===== src/rtl/reg_file_pkg.sv =====
// reg_file_pkg: shared cpu datapath widths and architectural register indices
package reg_file_pkg;
   localparam int ADDR_W = 5;
   localparam int DATA_W = 32;
   localparam int ZERO   = 0;
   localparam int A0     = 10;
endpackage


===== src/rtl/reg_file.sv =====
// reg_file: 2**ADDRESS_WIDTH x DATA_WIDTH register file, two async reads, one write, optional forwarding
module reg_file
   import reg_file_pkg::*;
#(
   parameter int ADDRESS_WIDTH = ADDR_W,
   parameter int DATA_WIDTH    = DATA_W,
   parameter int BYPASS        = 1
) (
   input  logic                     clk,
   input  logic                     rst,
   input  logic [ADDRESS_WIDTH-1:0] AD1,
   input  logic [ADDRESS_WIDTH-1:0] AD2,
   input  logic [ADDRESS_WIDTH-1:0] AD3,
   input  logic                     WE3,
   input  logic [DATA_WIDTH-1:0]    WD3,
   output logic [DATA_WIDTH-1:0]    RD1,
   output logic [DATA_WIDTH-1:0]    RD2,
   output logic [DATA_WIDTH-1:0]    a0
);
   localparam int DEPTH = 2 ** ADDRESS_WIDTH;
   localparam logic [ADDRESS_WIDTH-1:0] ZERO_IDX = ADDRESS_WIDTH'(ZERO);
   localparam logic [ADDRESS_WIDTH-1:0] A0_IDX   = ADDRESS_WIDTH'(A0);
   logic [DATA_WIDTH-1:0] r_regs [DEPTH];
   logic                  w_wr;
   // x0 is never written, so it stays at its reset value of zero forever
   assign w_wr = WE3 && !rst && AD3 != ZERO_IDX;
   // storage: async clear on reset, single write port otherwise
   always_ff @(posedge clk or posedge rst)
      if (rst) for (int i = 0; i < DEPTH; i++) r_regs[i] <= '0;
      else if (w_wr) r_regs[AD3] <= WD3;
   assign a0 = r_regs[A0_IDX];
   generate
      if (BYPASS != 0) begin : g_byp
         // w_wr already excludes x0 and reset, so forwarding never leaks into those cases
         assign RD1 = (w_wr && AD3 == AD1) ? WD3 : r_regs[AD1];
         assign RD2 = (w_wr && AD3 == AD2) ? WD3 : r_regs[AD2];
      end else begin : g_nobyp
         assign RD1 = r_regs[AD1];
         assign RD2 = r_regs[AD2];
      end
   endgenerate
endmodule


===== config.mk =====
export PLATFORM = asap7
export DESIGN_NAME = reg_file
export DESIGN_NICKNAME = d
export VERILOG_FILES = /design/src/rtl/reg_file_pkg.sv /design/src/rtl/reg_file.sv
export SDC_FILE = /design/constraint.sdc
export NUM_CORES = 2
export LEC_CHECK = 0
export BUFFER_PORTS_ARGS = -buffer_cell BUFx2_ASAP7_75t_R
export CORE_UTILIZATION = 64
export CORNER = TC
export CTS_CLUSTER_SIZE = 14
export DETAILED_ROUTE_END_ITERATION = 6
export MAX_ROUTING_LAYER = M5
export PLACE_DENSITY_LB_ADDON = 0.12
export SETUP_SLACK_MARGIN = 50.0
export SYNTH_ARGS = -nofsm -noshare
export SYNTH_HDL_FRONTEND = slang
export SYNTH_SLANG_ARGS = --single-unit

===== constraint.sdc =====
# times in ps, capacitances in fF
create_clock -name clk -period 6280 [get_ports clk]
set_clock_uncertainty 15 [all_clocks]
set_input_delay 1256 -clock clk [delete_from_list [all_inputs] [get_ports clk]]
set_output_delay 1256 -clock clk [all_outputs]
set_load 0.5 [all_outputs]

==> results by group <==
Logic synthesis
  – Yosys top cell area share: 0.4042
  – Most common cell in the synthesized netlist: NAND2x1
  – Sequential-to-total area share from yosys stat: 0.4042
  – Mapped Cells: approximately 7000
  – Ys flop type: DFFASRHQNx1
  – Synth Register Bits: 992
  – Area leader, netlist: DFFASRHQNx1
  – Fraction of registers with async set/reset: 1.000
  – Commonest cells post-synth: NAND2x1, OA21x2, DFFASRHQNx1
  – Synth warnings: 1
  – Synth area leaders: DFFASRHQNx1, NAND2x1, OA21x2, OA211x2, BUFx2
  – Average cell area after synthesis: 0.1328 µm²
  – Syn Std Cell Area: slightly above 900 µm²
  – Synth cell types: 30

Die
  – Core area: 1439 µm²
  – Site row count: 140
  – Initial Util: 0.6466
  – Die width: 40.13 µm
  – Die Area: ~1600 µm²
  – IO Pins: roughly 150
  – Chip Height: 40.13 µm

Setup path
  – WP data arrival: 1958 ps
  – Worst setup startpoint: AD2[2]
  – R2R depth: 2
  – CP cell instances: BUFx2 -> BUFx3 -> INVx2 -> BUFx3 -> AND2x2 -> OA211x2 -> OR4x1 -> AO21x1 -> AO32x1 -> BUFx2
  – Crit. End Element: output pin
  – Crit path max-delay family: buffers and inverters
  – Slowest cell on crit path: AND2x2
  – Crit-path max cell delay: around 110 ps
  – Worst reg2reg setup slack: 6118 ps
  – WP data required: 5009 ps
  – Reg-to-Reg Start: a0[22]
  – Worst path depth: 10
  – Crit start category: input port
  – Worst reg2reg path endpoint: a0[22]
  – Critical path endpoint: RD2[11]
  – Critical path buffers and inverters: 5
  – Setup CP Type: input port to output pin
  – CP Max Fanout: 56

Final layout
  – Layout Nets: around 7600
  – Share of cells above drive strength 1: 0.3359
  – Antenna diode count: 0
  – Multi-input gate area in the final layout: 471.4 µm²
  – Fill cell count: 7696
  – Layout area overhead: 4.508%
  – Register Area: about 380 µm²

Timing
  – Unrepaired setup endpoints after global routing: false
  – Crit path time final: approximately 3200 ps
  – Ratio of final minimum period to clock period: 0.5141
  – Final WS setup: slightly above 3000 ps
  – Final Max Slew Viols: 142
  – # setup viols final: 0
  – Hold Violations, Final: 0
  – Fmax: roughly 310 MHz
  – Rel. slew slack: -0.3319
  – Slew @ Worst Pin: approximately 430 ps
  – Setup tns final: 0 ps

Clock tree
  – Hold Buf Count CTS: 0
  – Postcts setup bufs: 0
  – Clock latency on the worst-skew pair: ~110 ps
  – Clk sinks: 992
  – H-tree levels: 3
  – TritonCTS Buffers: 80
  – Post-CTS sizing: 0
  – Clk slew on worst S/H paths: 13 ps
  – TritonCTS clock tree: done
  – Root Driver: BUFx8
  – Max clock buf depth: 3

Placed design
  – RD Place Congestion: 0.7204
  – Dpl ws: between 3000 and 4000 ps
  – PortBufs: roughly 150
  – HPWL Detailed: 15910 µm

GRT
  – Vias in the first global route: 61410
  – Pin count of the biggest net entering global routing: 174
  – First-pass GRT wire length: 39370 µm
  – Grt ovf: 0
  – Global-route usage over all layers: 0.2604

Power
  – Leakage power: 0.7296 µW
  – Cell Pwr Density: 551.0 nW/µm²
  – Max VDD drop: 0.0004130 V

Route
  – Iteration-0 DRC Markers: 2512
  – WL per Instance: about 3.5 µm
  – Final ANT Viol Nets: 0
  – DRC viols: 0
  – Initial DRT Pass Iterations: 5
  – Vias per cell: roughly 9.3
  – Via count: 73660
  – Final WL: 27830 µm

Job
  – Max_cap viols: 0

Min path
  – Worst min-delay path class: flop to flop

Run status
  – Failing checks: max-slew violations
  – Outcome: finished with violations
## metrics by stage
step                      utilization  power, µW  instance area (µm²)  instances  hold WS, ps
after global routing           0.6757      546.8                972.4       7922        56.30
after detailed placement       0.6569      377.0                945.3       7834        55.11
after floorplan                     -      370.3                973.8       7998        53.96
final                          0.6757      535.8                972.4       7922        55.31
after global placement         0.6569      375.4                945.3       7834        55.48
after CTS                      0.6757      531.4                972.4       7922        55.19
## report_power, final
part,internal (µW),total (µW),switching [µW]
sequential,204,228,24.2
combinational,77.9,150,71.4
clock,85.7,158,71.9
total,368,536,167
## metal layers
metal	share of wire	vias to the layer above	wire length [µm]	GRT usage
M1	-	24170	-	-
M2	0.28	40530	7847	0.4622
M3	0.48	8269	13390	0.4051
M4	0.20	693	5565	0.07506
M5	0.037	0	1026	0.04224
M6	0	0	0	-
M7	0	-	0	-
## cells by family (layout without fill, tap and decap cells)
kind of cell	count (synthesis)	count (layout)	share of synthesized area
compound gates	2593	2593	0.3002
simple gates	2150	2150	0.2047
flops	992	992	0.4042
buf+inv	1261	834	0.08910
xor+xnor	10	10	0.001724
other cells	1	992	0.00004701
## placed cells by master (no fill, tap or decap), types with 2 or more instances in the layout
master	netlist	final
OR3x1	136	136
NOR2x1	68	68
NAND2x1	1554	1554
BUFx10	0	5
CKINVDCx11	0	5
AND2x2	220	220
TIEHIx1	1	992
AOI211x1	16	16
OA211x2	752	752
AOI22x1	64	64
AND4x1	2	2
BUFx8	0	14
NAND2x2	4	4
OA21x2	1105	1105
OR4x1	129	129
BUFx3	118	87
BUFx2	598	141
BUFx6f	23	21
XNOR2x2	10	10
INVx1	486	480
INVx3	0	3
AO33x2	64	64
AO32x1	64	64
AO221x1	64	64
INVx2	2	4
AO21x1	464	464
BUFx16f	0	73
OR2x2	33	33
DFFASRHQNx1	992	992
## final cells by class
| cell class | count | share of cell area |
|---|---|---|
| Sequential cell | 992 | 0.3867 |
| Tie cell | 992 | 0.04462 |
| Inverter | 488 | 0.02215 |
| Timing Repair Buffer | 258 | 0.02332 |
| Tap cell | 351 | 0.01053 |
| Clock buffer | 83 | 0.02588 |
| Multi-Input combinational cell | 4753 | 0.4848 |
| Clock inverter | 5 | 0.001949 |
## flip-flops by register name, indices dropped and copies added, names as in the netlist
name    flops
a0         32
r_regs    960
## worst min-delay path by stage
stage / end / slack (ps) / cells after the start / startpoint
after floorplan: a0[0] / 54 / 2 / a0[0]
after global placement: r_regs[954] / 55 / 2 / r_regs[954]
after detailed placement: r_regs[957] / 55 / 2 / r_regs[957]
after CTS: r_regs[165] / 55 / 2 / r_regs[165]
after global routing: r_regs[169] / 56 / 2 / r_regs[169]
final: r_regs[417] / 55 / 2 / r_regs[417]
## worst reg2reg max path, stage by stage (launching register included)
cell and delay, ps:
DFFASRHQNx1 80, NAND2x1 25, OA21x2 25
No activity file was read; power rests on OpenSTA's default activity.
